File: config.mk
export PLATFORM = ihp-sg13g2
export DESIGN_NAME = stopwatch_ctrl_flat
export DESIGN_NICKNAME = d
export VERILOG_FILES = /design/src/rtl/stopwatch_pkg.sv /design/src/rtl/stopwatch_ctrl_if.sv /design/src/rtl/button_debounce.sv /design/src/rtl/stopwatch_ctrl.sv /design/src/flat_wrapper.sv
export SDC_FILE = /design/constraint.sdc
export NUM_CORES = 1
export LEC_CHECK = 0
export ABC_CLOCK_PERIOD_IN_PS = 2000
export BUFFER_PORTS_ARGS = -buffer_cell sg13g2_buf_1
export CORE_MARGIN = 20
export CORE_UTILIZATION = 30
export CTS_CLUSTER_DIAMETER = 120
export DETAILED_ROUTE_END_ITERATION = 6
export PLACE_DENSITY = 0.53
export SLEW_MARGIN = 10
export SYNTH_ARGS = -nofsm -noshare
export SYNTH_HDL_FRONTEND = slang
export SYNTH_SLANG_ARGS = --single-unit
File: constraint.sdc
create_clock -name clk -period 2 [get_ports clk]
set_clock_uncertainty 0.2 [all_clocks]
set_input_delay 0.4 -clock clk [delete_from_list [all_inputs] [get_ports clk]]
set_output_delay 0.4 -clock clk [all_outputs]
set_load 0.03 [all_outputs]
File: src/rtl/stopwatch_pkg.sv
// Shared encodings for the stopwatch control sequencer.
package stopwatch_pkg;

  typedef enum logic [1:0] {
    ST_RUN    = 2'd0,
    ST_PAUSED = 2'd1,
    ST_ADJUST = 2'd2
  } state_t;

  localparam logic FIELD_SEC = 1'b0;
  localparam logic FIELD_MIN = 1'b1;

endpackage

File: src/rtl/stopwatch_ctrl_if.sv
// Control bundle from the sequencer to the mod-60 min/sec counter and display.
interface stopwatch_ctrl_if;
  logic       count_en;
  logic       adj_en;
  logic       adj_sel;
  logic       counter_clr;
  logic       paused;
  logic       blink;
  logic [1:0] state;

  modport master (output count_en, adj_en, adj_sel, counter_clr, paused, blink, state);
  modport slave  (input  count_en, adj_en, adj_sel, counter_clr, paused, blink, state);
endinterface

File: src/rtl/button_debounce.sv
// Level debouncer for an already-synchronised button; emits one press pulse per
// accepted 0->1 transition, together with the level change.
module button_debounce #(
  parameter int DEBOUNCE_CYCLES = 1000000
) (
  input  logic clk,
  input  logic rst,
  input  logic btn_in,
  output logic level,
  output logic press
);
  localparam int CW = $clog2(DEBOUNCE_CYCLES);

  logic [CW-1:0] cnt;

  // Count consecutive samples that disagree with the accepted level.
  always_ff @(posedge clk or negedge rst) begin
    if (!rst) begin
      cnt   <= '0;
      level <= 1'b0;
      press <= 1'b0;
    end else begin
      press <= 1'b0;
      if (btn_in == level) begin
        cnt <= '0;
      end else if (cnt == CW'(DEBOUNCE_CYCLES - 1)) begin
        level <= btn_in;
        press <= btn_in;
        cnt   <= '0;
      end else begin
        cnt <= cnt + CW'(1);
      end
    end
  end
endmodule

File: src/rtl/stopwatch_ctrl.sv
// Stopwatch control sequencer: prescaler (1 Hz / 2 Hz / blink), input
// synchronisers, button debouncers and RUN/PAUSED/ADJUST FSM.
// Optional lap-hold feature enabled by defining STOPWATCH_LAP_EN.
module stopwatch_ctrl
  import stopwatch_pkg::*;
#(
  parameter int CLK_HZ          = 100000000,
  parameter int DEBOUNCE_CYCLES = 1000000
) (
  input  logic clk,
  input  logic rst,
  input  logic btn_pause,
  input  logic btn_reset,
  input  logic sw_select,
  input  logic sw_adjust,
`ifdef STOPWATCH_LAP_EN
  input  logic btn_lap,
  output logic lap_hold,
`endif
  stopwatch_ctrl_if.master bus
);
  localparam int Q  = CLK_HZ / 4;
  localparam int QW = $clog2(Q);
`ifdef STOPWATCH_LAP_EN
  localparam int NUM_BTN = 3;
`else
  localparam int NUM_BTN = 2;
`endif

  logic [NUM_BTN-1:0] raw_btn, lvl, prs;
  logic [NUM_BTN+1:0] meta, syn;
  logic               s_select, s_adjust, pause_press, rst_press;
  logic               running, q, tick1, tick2;

  state_t        state_q, state_nx;
  logic          paused_q, paused_nx;
  logic [QW-1:0] pre_q, pre_nx;
  logic [1:0]    phase_q, phase_nx;
  logic          cnt_q, cnt_nx, adj_q, adj_nx, clr_q, clr_nx;
`ifdef STOPWATCH_LAP_EN
  logic          lap_q, lap_nx, lap_press;
  assign raw_btn   = {btn_lap, btn_reset, btn_pause};
  assign lap_press = prs[2];
  assign lap_hold  = lap_q;
`else
  assign raw_btn   = {btn_reset, btn_pause};
`endif

  // Two-flop synchronisers for every raw input.
  always_ff @(posedge clk or negedge rst) begin
    if (!rst) begin
      meta <= '0;
      syn  <= '0;
    end else begin
      meta <= {sw_adjust, sw_select, raw_btn};
      syn  <= meta;
    end
  end

  for (genvar i = 0; i < NUM_BTN; i++) begin : g_db
    button_debounce #(.DEBOUNCE_CYCLES(DEBOUNCE_CYCLES)) u_db (
      .clk    (clk),
      .rst    (rst),
      .btn_in (syn[i]),
      .level  (lvl[i]),
      .press  (prs[i])
    );
  end

  // Debounced levels are not needed here; only the press pulses drive the FSM.
  logic unused_lvl;
  assign unused_lvl = ^lvl;

  assign pause_press = prs[0];
  assign rst_press   = prs[1];
  assign s_select    = syn[NUM_BTN];
  assign s_adjust    = syn[NUM_BTN+1];

  // Quarter tick; the prescaler is frozen while paused so resume keeps position.
  assign running = (state_q != ST_PAUSED);
  assign q       = running && (pre_q == QW'(Q - 1));
  assign tick2   = q && phase_q[0];
  assign tick1   = q && (phase_q == 2'd3);

  // Next-state, prescaler and pulse decode; ticks use the pre-transition state.
  always_comb begin
    state_nx  = state_q;
    paused_nx = paused_q;
    pre_nx    = pre_q;
    phase_nx  = phase_q;
    cnt_nx    = 1'b0;
    adj_nx    = 1'b0;
    clr_nx    = 1'b0;
`ifdef STOPWATCH_LAP_EN
    lap_nx    = lap_q;
`endif
    if (running) begin
      pre_nx = q ? '0 : pre_q + QW'(1);
      if (q) phase_nx = phase_q + 2'd1;
    end
    if (rst_press) begin
      // Reset press wins over pause and suppresses any coincident tick.
      clr_nx    = 1'b1;
      pre_nx    = '0;
      phase_nx  = '0;
      paused_nx = 1'b0;
      state_nx  = s_adjust ? ST_ADJUST : ST_RUN;
    end else begin
      case (state_q)
        ST_RUN: begin
          cnt_nx = tick1;
          if (pause_press) begin
            state_nx  = ST_PAUSED;
            paused_nx = 1'b1;
          end else if (s_adjust) begin
            state_nx = ST_ADJUST;
          end
`ifdef STOPWATCH_LAP_EN
          if (lap_press) lap_nx = ~lap_q;
`endif
        end
        ST_PAUSED: begin
          if (pause_press) begin
            state_nx  = ST_RUN;
            paused_nx = 1'b0;
          end else if (s_adjust) begin
            state_nx = ST_ADJUST;
          end
        end
        ST_ADJUST: begin
          adj_nx = tick2;
          if (pause_press) paused_nx = ~paused_q;
          if (!s_adjust) state_nx = paused_nx ? ST_PAUSED : ST_RUN;
        end
        default: state_nx = ST_RUN;
      endcase
    end
`ifdef STOPWATCH_LAP_EN
    if (rst_press || state_nx != ST_RUN) lap_nx = 1'b0;
`endif
  end

  // State, prescaler and registered pulse outputs.
  always_ff @(posedge clk or negedge rst) begin
    if (!rst) begin
      state_q  <= ST_RUN;
      paused_q <= 1'b0;
      pre_q    <= '0;
      phase_q  <= '0;
      cnt_q    <= 1'b0;
      adj_q    <= 1'b0;
      clr_q    <= 1'b0;
`ifdef STOPWATCH_LAP_EN
      lap_q    <= 1'b0;
`endif
    end else begin
      state_q  <= state_nx;
      paused_q <= paused_nx;
      pre_q    <= pre_nx;
      phase_q  <= phase_nx;
      cnt_q    <= cnt_nx;
      adj_q    <= adj_nx;
      clr_q    <= clr_nx;
`ifdef STOPWATCH_LAP_EN
      lap_q    <= lap_nx;
`endif
    end
  end

  assign bus.count_en    = cnt_q;
  assign bus.adj_en      = adj_q;
  assign bus.counter_clr = clr_q;
  assign bus.paused      = paused_q;
  assign bus.state       = state_q;
  assign bus.adj_sel     = s_select;
  assign bus.blink       = (state_q == ST_ADJUST) && phase_q[1];
endmodule

File: src/flat_wrapper.sv
// flat-port wrapper written by rule: the top's interface ports become plain ports
module stopwatch_ctrl_flat import stopwatch_pkg::*;
#(
  parameter int CLK_HZ          = 100000000,
  parameter int DEBOUNCE_CYCLES = 1000000
)
  (clk, rst, btn_pause, btn_reset, sw_select, sw_adjust, bus_count_en, bus_adj_en, bus_adj_sel, bus_counter_clr, bus_paused, bus_blink, bus_state);
  stopwatch_ctrl_if bus_i ();
  input  logic clk;
  input  logic rst;
  input  logic btn_pause;
  input  logic btn_reset;
  input  logic sw_select;
  input  logic sw_adjust;
  output wire logic [$bits(bus_i.count_en)-1:0] bus_count_en;
  output wire logic [$bits(bus_i.adj_en)-1:0] bus_adj_en;
  output wire logic [$bits(bus_i.adj_sel)-1:0] bus_adj_sel;
  output wire logic [$bits(bus_i.counter_clr)-1:0] bus_counter_clr;
  output wire logic [$bits(bus_i.paused)-1:0] bus_paused;
  output wire logic [$bits(bus_i.blink)-1:0] bus_blink;
  output wire logic [$bits(bus_i.state)-1:0] bus_state;
  assign bus_count_en = bus_i.count_en;
  assign bus_adj_en = bus_i.adj_en;
  assign bus_adj_sel = bus_i.adj_sel;
  assign bus_counter_clr = bus_i.counter_clr;
  assign bus_paused = bus_i.paused;
  assign bus_blink = bus_i.blink;
  assign bus_state = bus_i.state;
  stopwatch_ctrl #(.CLK_HZ(CLK_HZ), .DEBOUNCE_CYCLES(DEBOUNCE_CYCLES)) u_core (.clk(clk), .rst(rst), .btn_pause(btn_pause), .btn_reset(btn_reset), .sw_select(sw_select), .sw_adjust(sw_adjust), .bus(bus_i));
endmodule
==> out/results.ini, run 1 <==
[synth]
synth.yosys.seq_area_share_pct = 57.8
synth_most_common_cell = dfrbpq_1
synthFlopType = dfrbpq_1
netlist_instances = 392
syn_area_per_cell_sq_um = 18.4
synth_top_cells_by_count = dfrbpq_1, nor2_1, nand2_1
synthTopCellsByArea = dfrbpq_1, nor2_1, xnor2_1
syn_nets = 398
synthDistinctLibCells = 30
post-synth-top-area-cell = dfrbpq_1
yosysWarnings = 1
ys_ff_latch = 85
synth_top_area_share_pct = 57.8
syn_area_sq_um = 7210

[setup_path]
critPathArrivalTime_ps = 1680
r2r_slack_ps = 290
r2r_cells = 6
worstPathRequired_ps = 1960
r2r_start = u_core.pre_q[11]$_DFFE_PN0P_
crit_fanout = 6
worstSetupStartpointType = register
worst-setup-path-type = reg2reg
r2r_end = u_core.pre_q[21]$_DFFE_PN0P_
startpoint = u_core.pre_q[11]$_DFFE_PN0P_
cp-endpoint = u_core.pre_q[21]$_DFFE_PN0P_
critPathCaptureType = register

[global_routing]
grt_pass1_wl_um = 17200
grt_pass1_vias = 2918
grt_start_max_net_pins = 17
grt_use_total_pct = 3.83
antenna_found_initial = 0
grt-ovfl-total = 0

[drt]
wl_metal3_um = 4510
detail_route.wl_per_cell_um = 22.4
first_iter_violations = 99
drt-metal2-wl_um = 5640
top_layer_used = Metal4
vias_per_cell = 6.00
firstDrtPassIters = 4
dr_wl_metal4_um = 137
drt_wl_total_um = 10300
ant_nets = 0
vias = 2753
drc = 0

[cells_and_area]
multi_input_area_sq_um = 2870
seq_area_sq_um = 4160
layout.nets = 456
drive_above_1_share_pct = 5.88
fillerInstances = 1481
syn_to_final_growth_pct = 16.0
antenna_cells = 0

[timing]
slew_violations = 0
rsz0062_at_grt = false
fanout_violations = 1
worst_hold_slack_ps = -1.39
period_minus_slack_ps = 1710
final_hold_viol_count = 1
finalCritPeriodShare_pct = 85.6
worst_pin_slew_ps = 318
fmax_mhz = 584
max_slew_margin_pct = 87.3
finalSetupViolCount = 0
tns_ps = 0

[die]
row_count = 40
start_util_pct = 30.9
coreArea_sq_um = 23400
die_w_um = 195
die_area_sq_um = 38000
ios = 14
die_y_um = 195
tap-cell-count = 0

[clock_network]
clk_pin_slew_ps = 30
cts_tree = built
clockRootBuffer = buf_8
clock-sinks = 85
clock_latency_ps = 290
cts.repair.resized = 0
numCtsBuffers = 17
htreeDepth = 4
clockBufferDepth = 2
post-cts-setup-buffers = 0

[hold_path]
hold_path_class = reg2reg
worstHoldStart = u_core.meta[0]$_DFF_PN0_

[placement]
place.gp.congestion = 0.484
io_buffers = 13
dp_hpwl_um = 7500

[run]
maxCapViolations = 0

[status]
outcome = finished, violations left
violations = negative hold slack, max-fanout violations

[pwr]
peakVddDrop_mv = 18.0
powerDensity_nw_per_um2 = 494
total_leakage_power_uw = 0.977

[what timing repair did]
item                       CTS  global route
hold buffers                 6             0
setup endpoints to repair    0             0
hold endpoints to repair     6             0
[where the power goes]
group | switching (uW) | internal, uW | total (uW)
combinational | 38.8 | 23.6 | 62.4
clock | 541 | 1210 | 1750
sequential | 9.49 | 2310 | 2320
[worst min path at each step]
stage | endpoint | slack (ps) | depth (start not counted)
2_1_floorplan | u_core.syn[0]$_DFF_PN0_ | -20 | 0
3_3_place_gp | u_core.syn[2]$_DFF_PN0_ | -10 | 0
3_5_place_dp | u_core.syn[2]$_DFF_PN0_ | -10 | 0
4_1_cts | u_core.syn[0]$_DFF_PN0_ | 1 | 0
5_1_grt | u_core.syn[0]$_DFF_PN0_ | 7 | 0
6_report | u_core.syn[0]$_DFF_PN0_ | -1 | 0
[layer usage]
metal,up-vias,global-route usage [%]
Metal5,-,0
Metal4,0,0
Metal3,27,6.19
Metal2,1218,9.47
Metal1,1508,-
[metrics by stage]
step / util (%) / std cells / power [uW] / setup slack (ps) / instance area, sq um
2_1_floorplan: - / 392 / 2350 / 489 / 7210
3_3_place_gp: 31.9 / 425 / 2390 / 392 / 7460
3_5_place_dp: 31.9 / 425 / 2390 / 298 / 7460
4_1_cts: 35.8 / 459 / 4170 / 282 / 8360
5_1_grt: 35.8 / 459 / 4240 / 164 / 8360
6_report: 35.8 / 459 / 4130 / 288 / 8360
[layout make-up]
type                       instances  area share (%)
sequential                        85            49.8
multi-input combinational        281            34.4
clock buffer                      17            8.96
timing repair buffer              47            4.99
inverter                          18            1.17
clock inverter                    11           0.716
[worst max-delay path, stage by stage (launching register included)]
cell and delay [ps]:
dfrbpq_1 220, nand4_1 290, nor2_2 190, nand4_1 330, buf_1 150, or3_1 130
a21oi_1 70
[registers in the layout, indices dropped and copies added, names as in the netlist]
| signal | cells |
|---|---|
| u_core.bus.adj_en | 1 |
| u_core.bus.count_en | 1 |
| u_core.bus.paused | 1 |
| u_core.pre_q | 25 |
| u_core.meta | 4 |
| u_core.g_db.u_db.level | 2 |
| u_core.syn | 4 |
| u_core.g_db.u_db.press | 2 |
| u_core.g_db.u_db.cnt | 40 |
| u_core.bus.counter_clr | 1 |
| u_core.bus.state | 2 |
| u_core.phase_q | 2 |
[placed cells by master (no fill, tap or decap), types with 2 or more instances in the layout]
master,synthesis,final
nand3_1,18,18
buf_16,0,16
nor2_1,73,73
nand2b_1,4,4
nor3_1,16,16
nand2_1,33,33
buf_8,1,2
and3_1,2,2
o21ai_1,9,9
dfrbpq_1,85,85
nor2b_1,5,5
xor2_1,30,30
buf_1,7,37
xnor2_1,32,32
inv_1,18,29
and2_1,3,3
a21oi_1,5,5
and4_1,7,7
dlygate4sd3_1,0,6
or3_1,3,3
nor4_2,2,2
or4_1,3,3
buf_2,0,3
nand4_1,18,18
nor4_1,10,10
[kinds of logic (layout without fill, tap and decap cells)]
kind of cell / after synthesis / count (layout) / share of synthesized area, %
and+or+nand+nor: 203 / 203 / 25.2
buffers and inverters: 26 / 93 / 2.39
DFF: 85 / 85 / 57.8
AOI/OAI and AO/OA: 15 / 15 / 1.91
xor gates and xnor gates: 62 / 62 / 12.5
muxes: 1 / 1 / 0.252
Power figures use the tool's default switching activity.
==> run 2: changes to the inputs <==
PLACE_DENSITY = 0.57   (was 0.53)
==> out/results.ini, run 2 (synthesized netlist as in run 1, its figures left out) <==
[status]
outcome = finished, violations left  ; unchanged
violations = max-fanout violations  ; was negative hold slack, max-fanout violations

[placement]
dp_hpwl_um = 7490  ; was 7500 um
place.gp.congestion = 0.491  ; was 0.484
io_buffers = 13  ; unchanged

[clock_network]
clockBufferDepth = 2  ; unchanged
cts_tree = built  ; unchanged
clock-sinks = 85  ; unchanged
numCtsBuffers = 17  ; unchanged
clk_pin_slew_ps = 30  ; about the same
clock_latency_ps = 290  ; about the same
htreeDepth = 4  ; unchanged
clockRootBuffer = buf_8  ; unchanged
cts.repair.resized = 0  ; unchanged

[pwr]
seqPwrFrac_pct = 56.2  ; was 56.0%
total_leakage_power_uw = 0.985  ; was 0.977 uW
powerDensity_nw_per_um2 = 494  ; about the same
p_total_uw = 4120  ; was 4130 uW
switchingPower_uw = 578  ; was 590 uW
p_comb_share_pct = 1.5  ; about the same
pwr-share-clk_pct = 42.3  ; was 42.4%
peakVddDrop_mv = 7.23  ; was 18.0 mV
cell_internal_pwr_uw = 3540  ; about the same
p_sw_share_pct = 14.0  ; was 14.3%

[die]
ios = 14  ; unchanged
start_util_pct = 30.9  ; unchanged
coreArea_sq_um = 23400  ; unchanged
die_y_um = 195  ; unchanged
die_w_um = 195  ; unchanged
tap-cell-count = 0  ; unchanged
die_area_sq_um = 38000  ; unchanged
row_count = 40  ; unchanged

[setup_path]
cp_slowest_cell = nand4_1  ; unchanged
worst-setup-path-type = reg2reg  ; unchanged
r2r_end = u_core.pre_q[21]$_DFFE_PN0P_  ; unchanged
cp_slowest_stage_delay_ps = 320  ; was 330 ps
crit_top_cell = nand4_1  ; unchanged
cpLargestDelayFamily = simple AND/OR/NAND/NOR gates  ; unchanged
r2r_start = u_core.pre_q[2]$_DFFE_PN0P_  ; was u_core.pre_q[11]$_DFFE_PN0P_
critPathCaptureType = register  ; unchanged
r2r_slack_ps = 270  ; was 290 ps
crit_buf_inv = 1  ; unchanged
worstSetupStartpointType = register  ; unchanged
crit_chain = nand4_1 -> nor4_2 -> nand4_1 -> nand2_2 -> buf_1 -> a21oi_1  ; was nand4_1 -> nor2_2 -> nand4_1 -> buf_1 -> or3_1 -> a21oi_1
r2r_cells = 6  ; unchanged
crit_fanout = 6  ; unchanged
critPathArrivalTime_ps = 1700  ; was 1680 ps
worstPathRequired_ps = 1970  ; was 1960 ps

[global_routing]
antenna_found_initial = 0  ; unchanged
grt-ovfl-total = 0  ; unchanged
grt_start_max_net_pins = 17  ; unchanged
grt_pass1_vias = 2920  ; was 2,918
grt_pass1_wl_um = 17100  ; was 17,200 um
grt_use_total_pct = 3.79  ; was 3.83%

[timing]
finalSetupViolCount = 0  ; unchanged
worst_pin_slew_ps = 323  ; was 318 ps
worst_hold_slack_ps = 82.2  ; was -1.39 ps
tns_ps = 0  ; unchanged
period_minus_slack_ps = 1730  ; was 1710 ps
rsz0062_at_grt = false  ; unchanged
final_hold_viol_count = 0  ; was 1
finalCritPeriodShare_pct = 86.6  ; was 85.6%
fmax_mhz = 578  ; was 584 MHz
fanout_violations = 1  ; unchanged
max_slew_margin_pct = 87.1  ; was 87.3%
slew_violations = 0  ; unchanged

[drt]
detail_route.wl_per_cell_um = 22.5  ; was 22.4 um
dr_wl_metal4_um = 48  ; was 137 um
first_iter_violations = 106  ; was 99
vias_per_cell = 6.03  ; was 6.00
top_layer_used = Metal4  ; unchanged
firstDrtPassIters = 4  ; unchanged
drt_wl_total_um = 10300  ; about the same
drc = 0  ; unchanged
wl_metal3_um = 4660  ; was 4510 um
drt-metal2-wl_um = 5550  ; was 5640 um
vias = 2748  ; was 2,753
ant_nets = 0  ; unchanged

[cells_and_area]
final_cell_mix = dfrbpq_1, nor2_1, buf_1  ; unchanged
syn_to_final_growth_pct = 15.7  ; was 16.0%
final_common_cell = dfrbpq_1  ; unchanged
largest_register_ffs = 40  ; unchanged
largest-register = u_core.g_db.u_db.cnt  ; unchanged
layout.nets = 453  ; was 456
drive_above_1_share_pct = 5.48  ; was 5.88%
largestRegisters = u_core.g_db.u_db.cnt: 40 flops, u_core.pre_q: 25 flops  ; unchanged
antenna_cells = 0  ; unchanged

[hold_path]
worstHoldStart = u_core.g_db[1].u_db.level$_DFFE_PN0P_  ; was u_core.meta[0]$_DFF_PN0_
hold_depth = 1  ; was 0
hold_path_class = reg2reg  ; unchanged
worstHoldEndpoint = u_core.g_db[1].u_db.press$_DFF_PN0_  ; was u_core.syn[0]$_DFF_PN0_

[run]
maxCapViolations = 0  ; unchanged

run 2: cell types whose count changed in the layout (fill, tap and decap cells not counted):
cell           change
buf_1              -3
dlygate4sd3_1      +2
buf_2              -1
buf_8              -1
run 2: layout make-up:
cell class / instances / area [sq um]
Clock buffer: 17 / 749
Clock inverter: 11 / 59.9
Fill cell: 1463 / 15000
Inverter: 18 / 98.0
Multi-Input combinational cell: 281 / 2870
Sequential cell: 85 / 4160
Timing Repair Buffer: 44 / 396
run 2: worst max-delay path by stage:
stage,start,end,depth (start not counted)
after floorplan,u_core.pre_q[3]$_DFFE_PN0P_,u_core.phase_q[1]$_DFFE_PN0P_,5
after global placement,u_core.pre_q[3]$_DFFE_PN0P_,u_core.pre_q[16]$_DFFE_PN0P_,6
after detailed placement,u_core.pre_q[3]$_DFFE_PN0P_,u_core.pre_q[21]$_DFFE_PN0P_,6
after CTS,u_core.pre_q[4]$_DFFE_PN0P_,u_core.pre_q[21]$_DFFE_PN0P_,6
after global routing,u_core.pre_q[4]$_DFFE_PN0P_,u_core.pre_q[21]$_DFFE_PN0P_,6
final,u_core.pre_q[2]$_DFFE_PN0P_,u_core.pre_q[21]$_DFFE_PN0P_,6
run 2: per-layer routing:
layer   track usage [%]  up-vias
Metal1                -     1503
Metal2             9.17     1235
Metal3             6.29       10
Metal4                0        0
Metal5                0        -
run 2: power by group through the flow:
stage	registers [uW]	logic, uW	clock network [uW]
after floorplan	2340	16.1	0
after global placement	2340	51.6	0
after detailed placement	2340	52.7	0
after CTS	2320	62.5	1780
after global routing	2320	68.3	1840
final	2320	60.9	1740
run 2: per-stage QoR:
stage	instances	utilization [%]	instance area, sq um	setup slack, ps
2_1_floorplan	392	-	7210	489
3_3_place_gp	420	31.7	7400	330
3_5_place_dp	420	31.7	7400	266
4_1_cts	456	35.7	8340	248
5_1_grt	456	35.7	8340	120
6_report	456	35.7	8340	269
run 2: what timing repair did:
action	CTS	global route
hold buffers	8	0
setup buffers	0	0
hold endpoints to repair	8	0
